--- src/rtl/serial_sub16.sv ---
// Bit-serial subtractor: d = a - b - bin, one bit per clock, LSB first.
// Operands are captured on start; d/bout/ovf are held in their own registers between operations.
module serial_sub16 #(
    parameter int WIDTH = 16
) (
    input  logic             clk,
    input  logic             rst,
    input  logic             start,
    input  logic [WIDTH-1:0] a,
    input  logic [WIDTH-1:0] b,
    input  logic             bin,
    output logic [WIDTH-1:0] d,
    output logic             bout,
    output logic             ovf,
    output logic             busy,
    output logic             done
);

    localparam int CNT_W = (WIDTH > 1) ? $clog2(WIDTH) : 1;

    typedef enum logic [1:0] {
        IDLE = 2'd0,
        RUN  = 2'd1,
        DONE = 2'd2
    } state_t;

    state_t             state_q, state_d;
    logic [CNT_W-1:0]   cnt_q, cnt_d;
    logic [WIDTH-1:0]   sa_q, sa_d;
    logic [WIDTH-1:0]   sb_q, sb_d;
    logic [WIDTH-1:0]   acc_q, acc_d;
    logic [WIDTH-1:0]   d_q, d_d;
    logic               borrow_q, borrow_d;
    logic               a_msb_q, a_msb_d;
    logic               b_msb_q, b_msb_d;
    logic               bout_q, bout_d;
    logic               ovf_q, ovf_d;

    logic               x, y, diff, borrow_nxt, last_bit;
    logic [WIDTH-1:0]   acc_nxt;

    // State register
    // NOTE: sequential state uses non-blocking assignments so every flop samples pre-edge values.
    always_ff @(posedge clk or posedge rst) begin
        if (rst) begin
            state_q <= IDLE;
        end else begin
            state_q <= state_d;
        end
    end

    // Next-state logic
    always_comb begin
        state_d = state_q;
        case (state_q)
            IDLE:    if (start) state_d = RUN;
            RUN:     if (last_bit) state_d = DONE;
            DONE:    state_d = IDLE;
            default: state_d = IDLE;
        endcase
    end

    // Outputs decode directly from registered state and result registers
    always_comb begin
        busy = (state_q == RUN);
        done = (state_q == DONE);
        d    = d_q;
        bout = bout_q;
        ovf  = ovf_q;
    end

    // One full-subtractor bit slice per RUN cycle
    always_comb begin
        x          = sa_q[0];
        y          = sb_q[0];
        diff       = x ^ y ^ borrow_q;
        borrow_nxt = (~x & y) | (~(x ^ y) & borrow_q);
        acc_nxt    = {diff, acc_q[WIDTH-1:1]};
        last_bit   = (cnt_q == CNT_W'(WIDTH - 1));
    end

    // Datapath next-state
    always_comb begin
        // NOTE: every target gets a hold default first, so no path leaves a latch.
        cnt_d    = cnt_q;
        sa_d     = sa_q;
        sb_d     = sb_q;
        acc_d    = acc_q;
        borrow_d = borrow_q;
        a_msb_d  = a_msb_q;
        b_msb_d  = b_msb_q;
        d_d      = d_q;
        bout_d   = bout_q;
        ovf_d    = ovf_q;
        case (state_q)
            IDLE: begin
                if (start) begin
                    sa_d     = a;
                    sb_d     = b;
                    borrow_d = bin;
                    cnt_d    = '0;
                    a_msb_d  = a[WIDTH-1];
                    b_msb_d  = b[WIDTH-1];
                end
            end
            RUN: begin
                sa_d     = sa_q >> 1;
                sb_d     = sb_q >> 1;
                borrow_d = borrow_nxt;
                acc_d    = acc_nxt;
                if (last_bit) begin
                    d_d    = acc_nxt;
                    bout_d = borrow_nxt;
                    ovf_d  = (a_msb_q != b_msb_q) && (acc_nxt[WIDTH-1] != a_msb_q);
                end else begin
                    cnt_d = cnt_q + 1'b1;
                end
            end
            default: ;
        endcase
    end

    always_ff @(posedge clk or posedge rst) begin
        if (rst) begin
            cnt_q    <= '0;
            sa_q     <= '0;
            sb_q     <= '0;
            acc_q    <= '0;
            borrow_q <= 1'b0;
            a_msb_q  <= 1'b0;
            b_msb_q  <= 1'b0;
            d_q      <= '0;
            bout_q   <= 1'b0;
            ovf_q    <= 1'b0;
        end else begin
            cnt_q    <= cnt_d;
            sa_q     <= sa_d;
            sb_q     <= sb_d;
            acc_q    <= acc_d;
            borrow_q <= borrow_d;
            a_msb_q  <= a_msb_d;
            b_msb_q  <= b_msb_d;
            d_q      <= d_d;
            bout_q   <= bout_d;
            ovf_q    <= ovf_d;
        end
    end

endmodule

--- config.mk ---
export PLATFORM = asap7
export DESIGN_NAME = serial_sub16
export DESIGN_NICKNAME = d
export VERILOG_FILES = /design/src/rtl/serial_sub16.sv
export SDC_FILE = /design/constraint.sdc
export NUM_CORES = 1
export LEC_CHECK = 0
export ABC_AREA = 1
export BUFFER_PORTS_ARGS = -buffer_cell BUFx2_ASAP7_75t_R
export CAP_MARGIN = 0
export CORE_MARGIN = 2
export CORE_UTILIZATION = 35
export CORNER = TC
export CTS_BUF_LIST = BUFx8_ASAP7_75t_R
export DETAILED_ROUTE_END_ITERATION = 12
export GPL_TIMING_DRIVEN = 1
export PLACE_DENSITY_LB_ADDON = 0.25
export SLEW_MARGIN = 20
export SYNTH_ARGS = -nofsm -noshare
export SYNTH_HDL_FRONTEND = slang
export SYNTH_SLANG_ARGS = --single-unit
export TNS_END_PERCENT = 20
--- constraint.sdc ---
# times in ps, capacitances in fF
create_clock -name clk -period 340 [get_ports clk]
set_input_delay 17 -clock clk [delete_from_list [all_inputs] [get_ports clk]]
set_output_delay 17 -clock clk [all_outputs]
set_load 10 [all_outputs]
--- asap7_excerpts/config.mk ---
# Some lines of asap7/config.mk
# A value set with ?= is a default, which the design's own settings replace.
export DONT_USE_CELLS          = *x1p*_ASAP7* *xp*_ASAP7*
export DONT_USE_CELLS          += SDF* ICG*
export PLACE_DENSITY ?= 0.60
export MIN_ROUTING_LAYER       ?= M2
export MIN_CLK_ROUTING_LAYER   ?= M4
export MAX_ROUTING_LAYER       ?= M7
--- asap7_excerpts/tech.lef ---
# Some lines of asap7/lef/asap7_tech_1x_201209.lef
LAYER M1
  TYPE ROUTING ;
  DIRECTION VERTICAL ;
  PITCH 0.036 ;
  WIDTH 0.018 ;
END M1
LAYER M2
  TYPE ROUTING ;
  DIRECTION HORIZONTAL ;
  WIDTH 0.018 ;
  PITCH 0.045 0.036 ;
END M2
LAYER M3
  TYPE ROUTING ;
  DIRECTION VERTICAL ;
  PITCH 0.036 ;
  WIDTH 0.018 ;
END M3
LAYER M4
  TYPE ROUTING ;
  DIRECTION HORIZONTAL ;
  PITCH 0.048 ;
  WIDTH 0.024 ;
END M4
LAYER M5
  TYPE ROUTING ;
  DIRECTION VERTICAL ;
  PITCH 0.048 ;
  WIDTH 0.024 ;
END M5
LAYER M6
  TYPE ROUTING ;
  DIRECTION HORIZONTAL ;
  PITCH 0.064 ;
  WIDTH 0.032 ;
END M6
LAYER M7
  TYPE ROUTING ;
  DIRECTION VERTICAL ;
  PITCH 0.064 ;
  WIDTH 0.032 ;
  TYPE ROUTING ;
  DIRECTION VERTICAL ;
END M7
# Some lines of asap7/lef/asap7sc7p5t_28_R_1x_220121a.lef
SITE asap7sc7p5t
  CLASS CORE ;
  SIZE 0.054 BY 0.270 ;
END asap7sc7p5t
--- asap7_excerpts/setRC.tcl ---
# Some lines of asap7/setRC.tcl
# Resistance in kohm and capacitance in fF, per um of wire. Final timing uses extracted values instead.
set_layer_rc -layer M2 -resistance 4.62311E-02 -capacitance 1.84542E-01
set_layer_rc -layer M3 -resistance 3.63251E-02 -capacitance 1.53955E-01
set_layer_rc -layer M4 -resistance 2.03083E-02 -capacitance 1.89434E-01
set_layer_rc -layer M5 -resistance 1.93005E-02 -capacitance 1.71593E-01
set_layer_rc -layer M6 -resistance 1.18619E-02 -capacitance 1.76146E-01
set_layer_rc -layer M7 -resistance 1.25311E-02 -capacitance 1.47030E-01
set_wire_rc -signal -resistance 3.23151E-02 -capacitance 1.73323E-01
set_wire_rc -clock -resistance 5.13971E-02 -capacitance 1.44549E-01
--- asap7_excerpts/cells.lib ---
/* Excerpt of the cell library that the flow read, with its values unchanged. It holds, for a
   selection of cell families, the type with the most instances after synthesis of run 1. Some cells
   of the worst setup path after synthesis of run 1 are included. Delay tables are given for some
   arcs of that path, cut to the rows and columns near its slews and loads. The other tables are
   samples, cut to their first index points. Units and nominal conditions, the same in each file,
   are given once. Other cells, attributes and tables are omitted. */
/* asap7/lib/NLDM/asap7sc7p5t_AO_RVT_TT_nldm_211120.lib.gz */
library (asap7sc7p5t_AO_RVT_TT_nldm_211120) {
  delay_model : table_lookup;
  capacitive_load_unit (1,ff);
  leakage_power_unit : "1pW";
  time_unit : "1ps";
  voltage_unit : "1V";
  nom_temperature : 25;
  nom_voltage : 0.7;
  operating_conditions (PVT_0P7V_25C) {
    process : 1;
    temperature : 25;
    voltage : 0.7;
  }
  cell (AOI21x1_ASAP7_75t_R) {
    area : 0.11664;
    leakage_power () {
      value : 126.959;
    }
    pin (Y) {
      direction : output;
      function : "(!A1 * !B) + (!A2 * !B)";
    }
    pin (A1) {
      direction : input;
      capacitance : 1.11252;
      rise_capacitance : 1.09883;
      fall_capacitance : 1.11252;
    }
    pin (A2) {
      direction : input;
      capacitance : 0.963289;
      rise_capacitance : 0.963289;
      fall_capacitance : 0.962465;
    }
    pin (B) {
      direction : input;
      capacitance : 1.13437;
      rise_capacitance : 1.13437;
      fall_capacitance : 1.1324;
    }
  }
}
/* asap7/lib/NLDM/asap7sc7p5t_INVBUF_RVT_TT_nldm_220122.lib.gz */
library (asap7sc7p5t_INVBUF_RVT_TT_nldm_211120) {
  lu_table_template (delay_template_7x7_x1) {
    variable_1 : input_net_transition;
    variable_2 : total_output_net_capacitance;
  }
  cell (INVx1_ASAP7_75t_R) {
    area : 0.04374;
    leakage_power () {
      value : 51.1588;
    }
    pin (Y) {
      direction : output;
      function : "!A";
      timing () {
        related_pin : "A";
        timing_sense : negative_unate;
        timing_type : combinational;
        cell_rise (delay_template_7x7_x1) {
          index_1 ("20, 40, 80");
          index_2 ("0.72, 1.44, 2.88");
          values ( \
            "11.5932, 15.2686, 21.1646", \
            "15.6899, 20.6986, 28.2361", \
            "21.0838, 28.1233, 38.7407" \
          );
        }
      }
    }
    pin (A) {
      direction : input;
      capacitance : 0.619928;
      rise_capacitance : 0.619928;
      fall_capacitance : 0.619647;
    }
  }
}
/* asap7/lib/NLDM/asap7sc7p5t_OA_RVT_TT_nldm_211120.lib.gz */
library (asap7sc7p5t_OA_RVT_TT_nldm_211120) {
  lu_table_template (delay_template_7x7_x1) {
    variable_1 : input_net_transition;
    variable_2 : total_output_net_capacitance;
  }
  cell (OAI21x1_ASAP7_75t_R) {
    area : 0.11664;
    pin (Y) {
      direction : output;
      function : "(!A1 * !A2) + (!B)";
      timing () {
        related_pin : "A2";
        timing_sense : negative_unate;
        timing_type : combinational;
        cell_rise (delay_template_7x7_x1) {
          index_1 ("10, 20");
          index_2 ("0.72, 1.44");
          values ( \
            "11.6909, 14.5349", \
            "14.1583, 17.2087" \
          );
        }
      }
    }
    pin (A1) {
      direction : input;
      capacitance : 1.1124;
      rise_capacitance : 1.1124;
      fall_capacitance : 1.09705;
    }
    pin (A2) {
      direction : input;
      capacitance : 0.952497;
      rise_capacitance : 0.952497;
      fall_capacitance : 0.952422;
    }
    pin (B) {
      direction : input;
      capacitance : 1.25069;
      rise_capacitance : 1.24855;
      fall_capacitance : 1.25069;
    }
  }
}
/* asap7/lib/NLDM/asap7sc7p5t_SEQ_RVT_TT_nldm_220123.lib */
library (asap7sc7p5t_SEQ_RVT_TT_nldm_220123) {
  lu_table_template (delay_template_7x7) {
    variable_1 : input_net_transition;
    variable_2 : total_output_net_capacitance;
  }
  power_lut_template (passive_power_template_7x1) {
    variable_1 : input_transition_time;
  }
  cell (DFFASRHQNx1_ASAP7_75t_R) {
    area : 0.37908;
    leakage_power () {
      value : 288.555;
    }
    pin (QN) {
      direction : output;
      function : "IQN";
      timing () {
        related_pin : "CLK";
        timing_sense : non_unate;
        timing_type : rising_edge;
        cell_fall (delay_template_7x7) {
          index_1 ("5, 10");
          index_2 ("0.72, 1.44, 2.88");
          values ( \
            "52.3163, 58.133, 67.2161", \
            "54.0278, 59.8579, 68.9454" \
          );
        }
      }
    }
    pin (CLK) {
      direction : input;
      capacitance : 0.462899;
      rise_capacitance : 0.462899;
      fall_capacitance : 0.461096;
      internal_power () {
        when : "(!D * !RESETN * !SETN * !QN)";
        rise_power (passive_power_template_7x1) {
          index_1 ("5, 10, 20");
          values ( \
            "0.267014, 0.264108, 0.259228" \
          );
        }
      }
    }
    pin (D) {
      direction : input;
      capacitance : 0.561679;
      rise_capacitance : 0.561679;
      fall_capacitance : 0.558755;
    }
    pin (RESETN) {
      direction : input;
      capacitance : 0.73979;
      rise_capacitance : 0.73979;
      fall_capacitance : 0.737324;
    }
    pin (SETN) {
      direction : input;
      capacitance : 1.07945;
      rise_capacitance : 1.07724;
      fall_capacitance : 1.07945;
    }
    ff (IQN,IQNN) {
      clear : "!SETN";
      clocked_on : "CLK";
      next_state : "!D";
      preset : "!RESETN";
    }
  }
}
/* asap7/lib/NLDM/asap7sc7p5t_SIMPLE_RVT_TT_nldm_211120.lib.gz */
library (asap7sc7p5t_SIMPLE_RVT_TT_nldm_211120) {
  lu_table_template (delay_template_7x7_x1) {
    variable_1 : input_net_transition;
    variable_2 : total_output_net_capacitance;
  }
  cell (AND2x2_ASAP7_75t_R) {
    area : 0.08748;
    leakage_power () {
      value : 149.786;
    }
    pin (Y) {
      direction : output;
      function : "(A * B)";
    }
    pin (A) {
      direction : input;
      capacitance : 0.483326;
      rise_capacitance : 0.483326;
      fall_capacitance : 0.470103;
    }
    pin (B) {
      direction : input;
      capacitance : 0.526322;
      rise_capacitance : 0.526025;
      fall_capacitance : 0.526322;
    }
  }
  cell (AND3x1_ASAP7_75t_R) {
    area : 0.08748;
    pin (Y) {
      direction : output;
      function : "(A * B * C)";
      timing () {
        related_pin : "B";
        timing_sense : positive_unate;
        timing_type : combinational;
        cell_rise (delay_template_7x7_x1) {
          index_1 ("10, 20");
          index_2 ("0.72, 1.44");
          values ( \
            "24.1001, 27.8392", \
            "26.3619, 30.0796" \
          );
        }
      }
    }
    pin (A) {
      direction : input;
      capacitance : 0.589755;
      rise_capacitance : 0.589102;
      fall_capacitance : 0.589755;
    }
    pin (B) {
      direction : input;
      capacitance : 0.553015;
      rise_capacitance : 0.553015;
      fall_capacitance : 0.541101;
    }
    pin (C) {
      direction : input;
      capacitance : 0.55229;
      rise_capacitance : 0.55229;
      fall_capacitance : 0.539277;
    }
  }
  cell (FAx1_ASAP7_75t_R) {
    area : 0.20412;
    pin (CON) {
      direction : output;
      function : "(!A * !B) + (!A * !CI) + (!B * !CI)";
    }
    pin (SN) {
      direction : output;
      function : "(A * B * !CI) + (A * !B * CI) + (!A * B * CI) + (!A * !B * !CI)";
      timing () {
        related_pin : "B";
        timing_sense : non_unate;
        timing_type : combinational;
        cell_fall (delay_template_7x7_x1) {
          index_1 ("20, 40");
          index_2 ("1.44, 2.88, 5.76");
          values ( \
            "55.1038, 82.0591, 135.794", \
            "61.1132, 88.0844, 141.621" \
          );
        }
      }
    }
    pin (A) {
      direction : input;
      capacitance : 1.82696;
      rise_capacitance : 1.82329;
      fall_capacitance : 1.82696;
    }
    pin (B) {
      direction : input;
      capacitance : 1.99671;
      rise_capacitance : 1.99586;
      fall_capacitance : 1.99671;
    }
    pin (CI) {
      direction : input;
      capacitance : 1.49446;
      rise_capacitance : 1.4923;
      fall_capacitance : 1.49446;
    }
  }
  cell (NAND2x1_ASAP7_75t_R) {
    area : 0.08748;
    leakage_power () {
      value : 91.2355;
    }
    pin (Y) {
      direction : output;
      function : "(!A) + (!B)";
    }
    pin (A) {
      direction : input;
      capacitance : 0.990183;
      rise_capacitance : 0.990183;
      fall_capacitance : 0.953971;
    }
    pin (B) {
      direction : input;
      capacitance : 0.990331;
      rise_capacitance : 0.988843;
      fall_capacitance : 0.990331;
    }
  }
  cell (NOR2x1_ASAP7_75t_R) {
    area : 0.08748;
    pin (Y) {
      direction : output;
      function : "(!A * !B)";
      timing () {
        related_pin : "B";
        timing_sense : negative_unate;
        timing_type : combinational;
        cell_fall (delay_template_7x7_x1) {
          index_1 ("10, 20, 40");
          index_2 ("0.72, 1.44");
          values ( \
            "9.06089, 11.5417", \
            "11.6821, 14.8341", \
            "15.2783, 19.5744" \
          );
        }
      }
    }
    pin (A) {
      direction : input;
      capacitance : 1.00136;
      rise_capacitance : 0.963743;
      fall_capacitance : 1.00136;
    }
    pin (B) {
      direction : input;
      capacitance : 1.01718;
      rise_capacitance : 1.01718;
      fall_capacitance : 1.01471;
    }
  }
}
======== Cells and area after synthesis of run 1, for the excerpt's cell types ========
instances and area
  cell type                      number  total area (um^2)
  INVx1                          76      3.324
  DFFASRHQNx1                    74      28.052
  AOI21x1                        64      7.465
  NAND2x1                        57      4.986
  AND2x2                         33      2.887
  NOR2x1                         20      1.750
  OAI21x1                        19      2.216
  AND3x1                         2       0.175
  FAx1                           1       0.204
  types not in the excerpt (13)  51      4.768
  all cells                      397     55.827

======== Cell delays on the worst setup path before layout of run 1 ========
No wires, ideal clock.
launch
  path type ............................... register to register
  launch clock arrival .................... 0.0 ps
arc by arc
  cell type    arc        edge in and out  input slew (ps)  load capacitance (fF)  cell delay (ps)  arrival at the output (ps)
  DFFASRHQNx1  CLK -> QN  rise -> fall     0.0              1.09                   53.6             53.6
  INVx1        A -> Y     fall -> rise     24.6             2.00                   18.9             72.5
  FAx1         B -> SN    rise -> fall     23.4             2.66                   79.0             151.5
  INVx1        A -> Y     fall -> rise     60.8             0.55                   17.1             168.6
  AND3x1       B -> Y     rise -> rise     19.5             1.02                   27.8             196.3
  NOR2x1       B -> Y     rise -> fall     15.6             0.95                   11.5             207.8
  OAI21x1      A2 -> Y    fall -> rise     13.6             0.56                   11.9             219.7
end of the path
  arrival ................................. 219.7 ps
  required time ........................... 316.0 ps
  slack ................................... 96.3 ps

==> results of run 1 <==
-- cells in the final DEF, fill, tap and decap left out, types with 2 or more instances in the layout --
cell	netlist	final
AOI21x1	64	64
BUFx3	7	2
TIEHIx1	1	74
INVx2	1	5
BUFx2	10	88
NOR2x2	3	3
DFFASRHQNx1	74	74
INVx1	76	76
NAND2x1	57	57
AND2x2	33	33
AND3x1	2	2
BUFx8	0	11
BUFx6f	2	5
AO22x1	2	2
NOR2x1	20	20
OAI21x1	19	19
AO21x1	20	19
-- power by group --
part	total, W	internal, W	switching (W)
combinational	0.000613	0.000221	0.000392
sequential	0.000481	0.000405	0.0000761
clock	0.000202	0.000112	0.0000898
total	0.00130	0.000738	0.000558
-- worst paths after layout --
path                                   endpoint
hold / removal                d[13]$_DFFE_PP0P_
setup reg to reg                ovf$_DFFE_PP0P_
min in group clk           sb_q[11]$_DFFE_PP0P_
hold reg to reg                d[3]$_DFFE_PP0P_
max in group asynchronous  acc_q[4]$_DFFE_PP0P_
setup / recovery                           busy
-- routing by layer --
| layer | vias up | track usage (%) | part of all wire, % |
|---|---|---|---|
| M1 | 1447 | - | - |
| M2 | 1966 | 9.70 | 42 |
| M3 | 116 | 8.33 | 46 |
| M4 | 35 | 1.94 | 7.7 |
| M5 | 0 | 1.84 | 4.2 |
| M6 | 0 | 0 | 0 |
| M7 | - | 0 | 0 |
-- final cells by class --
type	instances	area [um^2]	area share, %
inverter	78	3.47	5.00
clock inverter	4	0.219	0.315
clock buffer	11	1.92	2.77
tie	74	3.24	4.66
sequential	74	28.1	40.4
multi-input combinational	224	22.5	32.5
timing repair buffer	95	7.32	10.5
tap	92	2.68	3.86
-- registers in the layout, summed over array words and instances (netlist names) --
| register | cells |
|---|---|
| d | 16 |
| sa_q | 16 |
| sb_q | 16 |
| acc_q | 15 |
| cnt_q | 4 |
| state_q | 2 |
| a_msb_q | 1 |
| b_msb_q | 1 |
| borrow_q | 1 |
| bout | 1 |
| ovf | 1 |
-- synthesized netlist by cell type (all sizes together) --
cell	instances
NOR2	23
INV	78
NAND2	58
NAND3	1
AO21	20
OR3	1
AND3	2
FA	1
TIEHI	1
AND2	33
OAI21	19
DFFASRHQN	74
AOI21	64
AO22	2
BUF	20
-- through the flow --
stage | instance area (um^2) | std cells | util (%)
2_1_floorplan | 59.0 | 470 | -
3_3_place_gp | 64.9 | 604 | 41.7
3_5_place_dp | 64.9 | 604 | 41.7
4_1_cts | 69.4 | 652 | 44.6
5_1_grt | 69.4 | 652 | 44.6
6_report | 69.4 | 652 | 44.6
-- critical path, delay by kind of cell, from the launching register on --
family | cells | cell delay [ps]
buf+inv | 2 | 116
simple gates | 1 | 22
flops | 1 | 77
-- logic make-up after synthesis --
kind of cell,share of synthesized area (%)
and+or+nand+nor,19.0
adders and majority gates,0.366
other,0.0783
AOI/OAI and AO/OA,20.9
buffers and inverters,9.32
DFF,50.2
==> flow_metrics.env, run 1 <==
export IMPL_worstMarginPinSlew_ps=138
export IMPL_clk_transition_reported_paths_ps=15
export IMPL_die_w_um=16.6
export IMPL_clock_latency_ps=53
export IMPL_cp_max_fo=65
export IMPL_holdWs_ps=-7.08
export IMPL_crit_path_top_delay_cell="DFFASRHQNx1"
export IMPL_drv_cap=0
export IMPL_drt_vias_per_instance=5.47
export IMPL_grt_first_pass_wirelength_um=1640
export IMPL_fp_dieH_um=16.6
export IMPL_critPathLaunch="state_q[0]$_DFFE_PP0P_"
export IMPL_h_tree_depth=3
export IMPL_ios=56
export IMPL_drc=0
export IMPL_hpwl_um=680
export IMPL_critPathArrivalTime_ps=275
export IMPL_period_needed_ps=292
export IMPL_n_antenna_cell=0
export IMPL_cp_slowest_stage_delay_ps=77
export IMPL_cts_buffer_depth=2
export IMPL_gp_congestion=0.519
export IMPL_worst_hold_path_type="in2async"
export IMPL_cts_sinks=74
export IMPL_syn_to_final_growth_pct=24.4
export IMPL_total_power_w=0.00130
export IMPL_synth_cell_type_count=22
export IMPL_final_setup_worst_slack_ps=47.7
export IMPL_netlist_top_cells_area="DFFASRHQNx1 50%, AOI21x1 13%, NAND2x1 8.9%"
export IMPL_cts_hold_buf=33
export IMPL_max_freq_ghz=3.42
export IMPL_ctsResizeCount=0
export IMPL_ys_ff_latch=74
export IMPL_syn_inst=397
export IMPL_status="complete, but fails checks"
export IMPL_netlist_area_um2=55.8
export IMPL_peakVddDrop_mv=3.37
export IMPL_cts_tree="built"
export IMPL_ys_seq_area_share_pct=50.2
export IMPL_place_ws_ps=80.0
export IMPL_dieArea_um2=277
export IMPL_coreArea_um2=156
export IMPL_layout_drive_gt1_share_pct=26.8
export IMPL_antenna_left=0
export IMPL_startpoint_type="register"
export IMPL_reg2reg_from="sb_q[0]$_DFFE_PP0P_"
export IMPL_rows=46
export IMPL_clock_root_buffer="BUFx8"
export IMPL_vias=3564
export IMPL_drv_slew=0
export IMPL_overflow=0
export IMPL_slew_headroom_pct=56.7
export IMPL_yosysTopAreaCellShare_pct=50.2
export IMPL_wl_m4_um=74
export IMPL_violations="hold timing"
export IMPL_grt_max_degree=75
export IMPL_required_ps=323
export IMPL_start_util_pct=35.9
export IMPL_end_kind="output port"
export IMPL_rsz0062_at_grt="false"
export IMPL_crit_chain="NOR2x2, BUFx6f, BUFx2"
export IMPL_postCtsSetupBuffers=0
export IMPL_yosysWarnings=1
export IMPL_port_buffers=55
export IMPL_reg2reg_setup_slack_ps=84
export IMPL_synth_largest_area_cell="DFFASRHQNx1"
export IMPL_drt_wl_total_um=962
export IMPL_p_leak_nw=46.4
export IMPL_cts_buffers=9
export IMPL_finClkSkew_ps=2.83
export IMPL_grt_pass1_vias=3482
export IMPL_reg2reg_depth=6
export IMPL_final_nets=593
export IMPL_m3_length_um=444
export IMPL_setup_viol=0
export IMPL_setup_tns_ps=0
export IMPL_min_period_over_period_pct=86.0
export IMPL_n_fill_cell=839
export IMPL_wl_m2_um=403
export IMPL_critical_path_class="reg2out"
export IMPL_syn_avg_cell_area_um2=0.141
export IMPL_hold_viol=12
export IMPL_drt_iter0_drc=62
export IMPL_grt_util_all_layers_pct=4.44
export IMPL_wire_per_inst_um=1.48
export IMPL_first_pass_iters=2
export IMPL_powerDensity_nw_per_um2=18700
Power figures use the tool's default switching activity.
==> inputs of run 2 (changes only) <==
--- a/config.mk
+++ b/config.mk
@@ -8,14 +8,12 @@
 export ABC_AREA = 1
 export BUFFER_PORTS_ARGS = -buffer_cell BUFx2_ASAP7_75t_R
 export CAP_MARGIN = 0
-export CORE_MARGIN = 2
 export CORE_UTILIZATION = 35
 export CORNER = TC
 export CTS_BUF_LIST = BUFx8_ASAP7_75t_R
 export DETAILED_ROUTE_END_ITERATION = 12
 export GPL_TIMING_DRIVEN = 1
 export PLACE_DENSITY_LB_ADDON = 0.25
-export SLEW_MARGIN = 20
 export SYNTH_ARGS = -nofsm -noshare
 export SYNTH_HDL_FRONTEND = slang
 export SYNTH_SLANG_ARGS = --single-unit
==> flow_metrics.env, run 2 (synthesized netlist as in run 1, its figures left out) <==
export IMPL_status="complete, no violations"
export IMPL_mostFrequentLayoutCells="89 x BUFx2, 77 x INVx1, 74 x DFFASRHQNx1, 74 x TIEHIx1, 64 x AOI21x1"
export IMPL_grt_max_degree=66
export IMPL_p_leak_nw=46.1
export IMPL_wl_m4_um=70
export IMPL_reg2reg_setup_slack_ps=74
export IMPL_drt_wl_total_um=885
export IMPL_drv_slew=0
export IMPL_setup_viol=0
export IMPL_cts_buffers=9
export IMPL_place_ws_ps=76.9
export IMPL_holdPathEnd="sa_q[4]$_DFFE_PP0P_"
export IMPL_share_seq_of_total_power_pct=37.4
export IMPL_layout_drive_gt1_share_pct=26.6
export IMPL_cts_tree="built"
export IMPL_finClkSkew_ps=2.93
export IMPL_worstMarginPinSlew_ps=154
export IMPL_cts_buffer_depth=2
export IMPL_drv_cap=0
export IMPL_clock_root_buffer="BUFx8"
export IMPL_end_kind="output port"
export IMPL_h_tree_depth=3
export IMPL_final_setup_worst_slack_ps=49.8
export IMPL_cts_sinks=74
export IMPL_drt_iter0_drc=75
export IMPL_port_buffers=55
export IMPL_critical_path_class="reg2out"
export IMPL_max_freq_ghz=3.45
export IMPL_overflow=0
export IMPL_timing_rr_end="sb_q[9]$_DFFE_PP0P_"
export IMPL_min_path_cells=4
export IMPL_rsz0062_at_grt="false"
export IMPL_min_period_over_period_pct=85.3
export IMPL_hold_viol=0
export IMPL_switchingPower_w=0.000556
export IMPL_p_sw_share_pct=43.3
export IMPL_cp_max_fo=65
export IMPL_final_nets=593
export IMPL_required_ps=323
export IMPL_wire_per_inst_um=1.36
export IMPL_setup_tns_ps=0
export IMPL_wl_m2_um=366
export IMPL_n_fill_cell=838
export IMPL_p_int_w=0.000729
export IMPL_grt_first_pass_wirelength_um=1530
export IMPL_clk_transition_reported_paths_ps=15
export IMPL_period_needed_ps=290
export IMPL_powerDensity_nw_per_um2=18500
export IMPL_vias=3554
export IMPL_ios=56
export IMPL_reg2reg_from="state_q[0]$_DFFE_PP0P_"
export IMPL_grt_util_all_layers_pct=5.54
export IMPL_m3_length_um=417
export IMPL_final_common_cell="BUFx2"
export IMPL_syn_to_final_growth_pct=24.2
export IMPL_worst_hold_path_type="in2reg"
export IMPL_reg2reg_depth=4
export IMPL_rows=46
export IMPL_first_pass_iters=2
export IMPL_drc=0
export IMPL_drt_vias_per_instance=5.45
export IMPL_peakVddDrop_mv=4.28
export IMPL_coreArea_um2=156
export IMPL_min_from="a[4]"
export IMPL_die_w_um=14.6
export IMPL_clock_latency_ps=53
export IMPL_power_share_clock_pct=15.0
export IMPL_postCtsSetupBuffers=0
export IMPL_n_antenna_cell=0
export IMPL_start_util_pct=35.7
export IMPL_final_util_pct=44.4
export IMPL_dieArea_um2=214
export IMPL_highest_layer="M5"
export IMPL_grt_pass1_vias=3566
export IMPL_fp_dieH_um=14.6
export IMPL_combPwrFrac_pct=47.6
export IMPL_slew_headroom_pct=51.8
export IMPL_critPathArrivalTime_ps=273
export IMPL_antenna_left=0
export IMPL_hpwl_um=609
export IMPL_startpoint_type="register"
export IMPL_gp_congestion=0.525
[run 2: worst max-delay path by stage]
stage,from,end,slack [ps]
floorplan,sb_q[0]$_DFFE_PP0P_,ovf$_DFFE_PP0P_,96
global placement,state_q[0]$_DFFE_PP0P_,sb_q[11]$_DFFE_PP0P_,80
CTS,state_q[0]$_DFFE_PP0P_,busy,44
global route,state_q[0]$_DFFE_PP0P_,busy,36
detailed placement,sb_q[0]$_DFFE_PP0P_,ovf$_DFFE_PP0P_,77
finish,state_q[0]$_DFFE_PP0P_,busy,50
[run 2: power groups by stage]
stage / logic [W] / registers (W) / clock network (W)
after floorplan: 0.000547 / 0.000478 / 0
after detailed placement: 0.000611 / 0.000487 / 0
after CTS: 0.000619 / 0.000482 / 0.000198
after global routing: 0.000647 / 0.000489 / 0.000207
after global placement: 0.000605 / 0.000487 / 0
final: 0.000612 / 0.000481 / 0.000192
[run 2: cell type report]
type / instances / area [um^2] / area share (%)
clock buffers: 10 / 1.75 / 2.52
clock inverters: 5 / 0.277 / 0.400
inverters: 78 / 3.47 / 5.01
multi-input cells: 224 / 22.5 / 32.5
flip-flops and latches: 74 / 28.1 / 40.5
well taps: 92 / 2.68 / 3.87
tie cells: 74 / 3.24 / 4.67
repair buffers: 95 / 7.30 / 10.5
[run 2: layer usage]
metal / vias to the layer above / track usage [%]
M1: 1447 / -
M2: 1954 / 12.3
M3: 119 / 10.4
M4: 34 / 2.53
M5: 0 / 2.08
M6: 0 / 0
M7: - / 0
[run 2: worst max-delay path, cell delays in order (launching register included)]
cell	delay, ps
DFFASRHQNx1	77
NOR2x2	22
BUFx6f	60
BUFx2	57
[run 2: what timing repair did]
item / 4_1_cts / 5_1_grt
gates resized for setup: 0 / 0
hold buffers: 34 / 0
hold endpoints to repair: 57 / 0
[run 2: metrics by stage]
step                      hold WS [ps]  area, um^2  instances  total power [W]
after floorplan                   24.9        59.0        470          0.00103
after global placement            44.5        64.8        603          0.00109
after detailed placement          44.8        64.8        603          0.00110
after CTS                         1.70        69.3        652          0.00130
after global routing             0.487        69.3        652          0.00134
final                             3.75        69.3        652          0.00128
==> inputs of run 3 (changes only) <==
--- a/config.mk
+++ b/config.mk
@@ -5,7 +5,7 @@
 export SDC_FILE = /design/constraint.sdc
 export NUM_CORES = 1
 export LEC_CHECK = 0
-export ABC_AREA = 1
+export ABC_AREA = 0
 export BUFFER_PORTS_ARGS = -buffer_cell BUFx2_ASAP7_75t_R
 export CAP_MARGIN = 0
 export CORE_UTILIZATION = 35
==> flow_metrics.env, run 3 <==
export IMPL_status="complete, no violations"
export IMPL_grt_pass1_vias=3413
export IMPL_final_setup_worst_slack_ps=18.4
export IMPL_combPwrFrac_pct=48.5
export IMPL_power_share_clock_pct=13.9
export IMPL_clock_latency_ps=53
export IMPL_finClkSkew_ps=2.75
export IMPL_multi_input_area_um2=19.8
export IMPL_drt_wl_total_um=960
export IMPL_yosysTopAreaCellShare_pct=52.6
export IMPL_powerDensity_nw_per_um2=22700
export IMPL_worst_hold_path_type="in2reg"
export IMPL_critical_path_class="reg2out"
export IMPL_min_period_over_period_pct=94.6
export IMPL_h_tree_depth=3
export IMPL_share_seq_of_total_power_pct=37.5
export IMPL_cts_sinks=74
export IMPL_yosysWarnings=1
export IMPL_vias=3551
export IMPL_clk_transition_reported_paths_ps=16
export IMPL_cp_top_family="buffers and inverters"
export IMPL_gp_congestion=0.525
export IMPL_period_needed_ps=322
export IMPL_clock_root_buffer="BUFx8"
export IMPL_wl_m2_um=383
export IMPL_p_leak_nw=39.0
export IMPL_switchingPower_w=0.000585
export IMPL_cts_buffer_depth=2
export IMPL_coreArea_um2=150
export IMPL_startpoint_type="register"
export IMPL_m3_length_um=461
export IMPL_critPathArrivalTime_ps=305
export IMPL_cts_buffers=9
export IMPL_place_ws_ps=57.4
export IMPL_drc=0
export IMPL_setup_viol=0
export IMPL_synth_largest_area_cell="DFFASRHQNx1"
export IMPL_drv_slew=0
export IMPL_port_buffers=55
export IMPL_end_kind="output port"
export IMPL_syn_inst=354
export IMPL_required_ps=323
export IMPL_holdWs_ps=1.85
export IMPL_ios=56
export IMPL_n_antenna_cell=0
export IMPL_synth_main_ff_cell="DFFASRHQNx1"
export IMPL_total_power_w=0.00145
export IMPL_hold_viol=0
export IMPL_grt_max_degree=56
export IMPL_netlist_top_cells_area="DFFASRHQNx1 53%, AOI21x1 10%, OA211x2 7.0%"
export IMPL_synthArstFlopShare_pct=100
export IMPL_start_util_pct=35.6
export IMPL_antenna_left=0
export IMPL_max_freq_ghz=3.11
export IMPL_syn_to_final_growth_pct=20.1
export IMPL_overflow=0
export IMPL_grt_first_pass_wirelength_um=1610
export IMPL_cp_slowest_stage_delay_ps=84
export IMPL_wire_per_inst_um=1.67
export IMPL_worstMarginPinSlew_ps=113
export IMPL_rows=45
export IMPL_peakVddDrop_mv=4.05
export IMPL_final_util_pct=42.8
export IMPL_fp_dieH_um=14.3
export IMPL_p_int_w=0.000866
export IMPL_cp_max_fo=38
export IMPL_rsz0062_at_grt="false"
export IMPL_final_nets=517
export IMPL_ys_ff_latch=74
export IMPL_ctsResizeCount=0
export IMPL_cts_tree="built"
export IMPL_wl_m4_um=89
export IMPL_seq_area_um2=28.1
export IMPL_setup_tns_ps=0
export IMPL_n_fill_cell=783
export IMPL_netlist_area_um2=53.3
export IMPL_mostFrequentLayoutCells="74 x DFFASRHQNx1, 74 x TIEHIx1, 61 x INVx1"
export IMPL_crit_chain="INVx4, NAND2x2, INVx1, BUFx3, BUFx2"
export IMPL_slew_headroom_pct=64.6
export IMPL_drt_vias_per_instance=6.18
export IMPL_first_pass_iters=4
export IMPL_layout_drive_gt1_share_pct=30.1
export IMPL_path_buf_inv=4
export IMPL_drv_cap=0
export IMPL_ys_seq_area_share_pct=52.6
export IMPL_grt_util_all_layers_pct=5.99
export IMPL_yosysMostFrequentCell="DFFASRHQNx1"
export IMPL_dieArea_um2=206
export IMPL_drt_iter0_drc=97
export IMPL_crit_path_top_delay_cell="DFFASRHQNx1"
export IMPL_die_w_um=14.3
export IMPL_synth_cell_type_count=29
export IMPL_p_sw_share_pct=40.3
export IMPL_hpwl_um=635
export IMPL_syn_avg_cell_area_um2=0.151
export IMPL_synthTopCellsByCount="74 x DFFASRHQNx1, 59 x INVx1, 47 x AOI21x1"
run 3: stage by stage:
step,instance area (um^2),cells
floorplan,56.5,427
global placement,61.6,555
detailed placement,61.6,555
CTS,64.0,575
global route,64.0,575
finish,64.0,575
run 3: repair_timing:
item	in CTS	in global routing
hold buffers	4	0
endpoints found under the hold margin	22	0
setup buffers	0	0
endpoints found under the setup margin	0	0
run 3: power groups by stage:
stage / clock, W / combinational, W / sequential [W]
after floorplan: 0 / 0.000641 / 0.000537
after global placement: 0 / 0.000701 / 0.000550
after detailed placement: 0 / 0.000709 / 0.000551
after CTS: 0.000206 / 0.000711 / 0.000546
after global routing: 0.000214 / 0.000740 / 0.000553
final: 0.000202 / 0.000705 / 0.000545
run 3: cell families (layout without fill, tap and decap cells):
kind of cell             after synthesis  after routing  synth area share [%]
AO/OA/AOI/OAI                        112            112                  23.8
buffers and inverters                 89            147                  10.2
AND/OR/NAND/NOR                       77             77                  12.9
flip-flops                            74             74                  52.6
adder cells (fa/ha/maj)                1              1                 0.383
other                                  1             74                0.0820
run 3: routing by layer:
layer | vias up | track usage, % | share of wire, %
M1 | 1354 | - | -
M2 | 1990 | 13.5 | 40
M3 | 175 | 11.4 | 48
M4 | 32 | 3.01 | 9.3
M5 | 0 | 1.51 | 2.7
M6 | 0 | 0 | 0
M7 | - | 0 | 0
run 3: path summary, 6_finish.rpt:
path / startpoint / endpoint / slack, ps / cells after the start
worst max register to register: state_q[0]$_DFFE_PP0P_ / sa_q[11]$_DFFE_PP0P_ / 53 / 6
max in group asynchronous: rst / sb_q[7]$_DFFE_PP0P_ / 232 / 5
worst max-delay path: state_q[0]$_DFFE_PP0P_ / busy / 18 / 5
worst min register to register: sb_q[8]$_DFFE_PP0P_ / sb_q[8]$_DFFE_PP0P_ / 57 / 1
min in group asynchronous: rst / d[10]$_DFFE_PP0P_ / 15 / 4
worst min-delay path: b[12] / sb_q[12]$_DFFE_PP0P_ / 2 / 4
run 3: worst reg2reg max path, delay by kind of cell (launching register included):
kind            cells  stage delay (ps)
compound gates      2               79
buf+inv             3               83
flops               1               83
simple gates        1               22
run 3: final cells by class:
class                      count  share of cell area, %
sequential                    74                   43.8
timing repair buffer          69                   8.26
clock buffer                  11                   3.00
inverter                      62                   4.46
clock inverter                 5                  0.410
tap                           90                   4.10
multi-input combinational    190                   30.9
tie                           74                   5.05
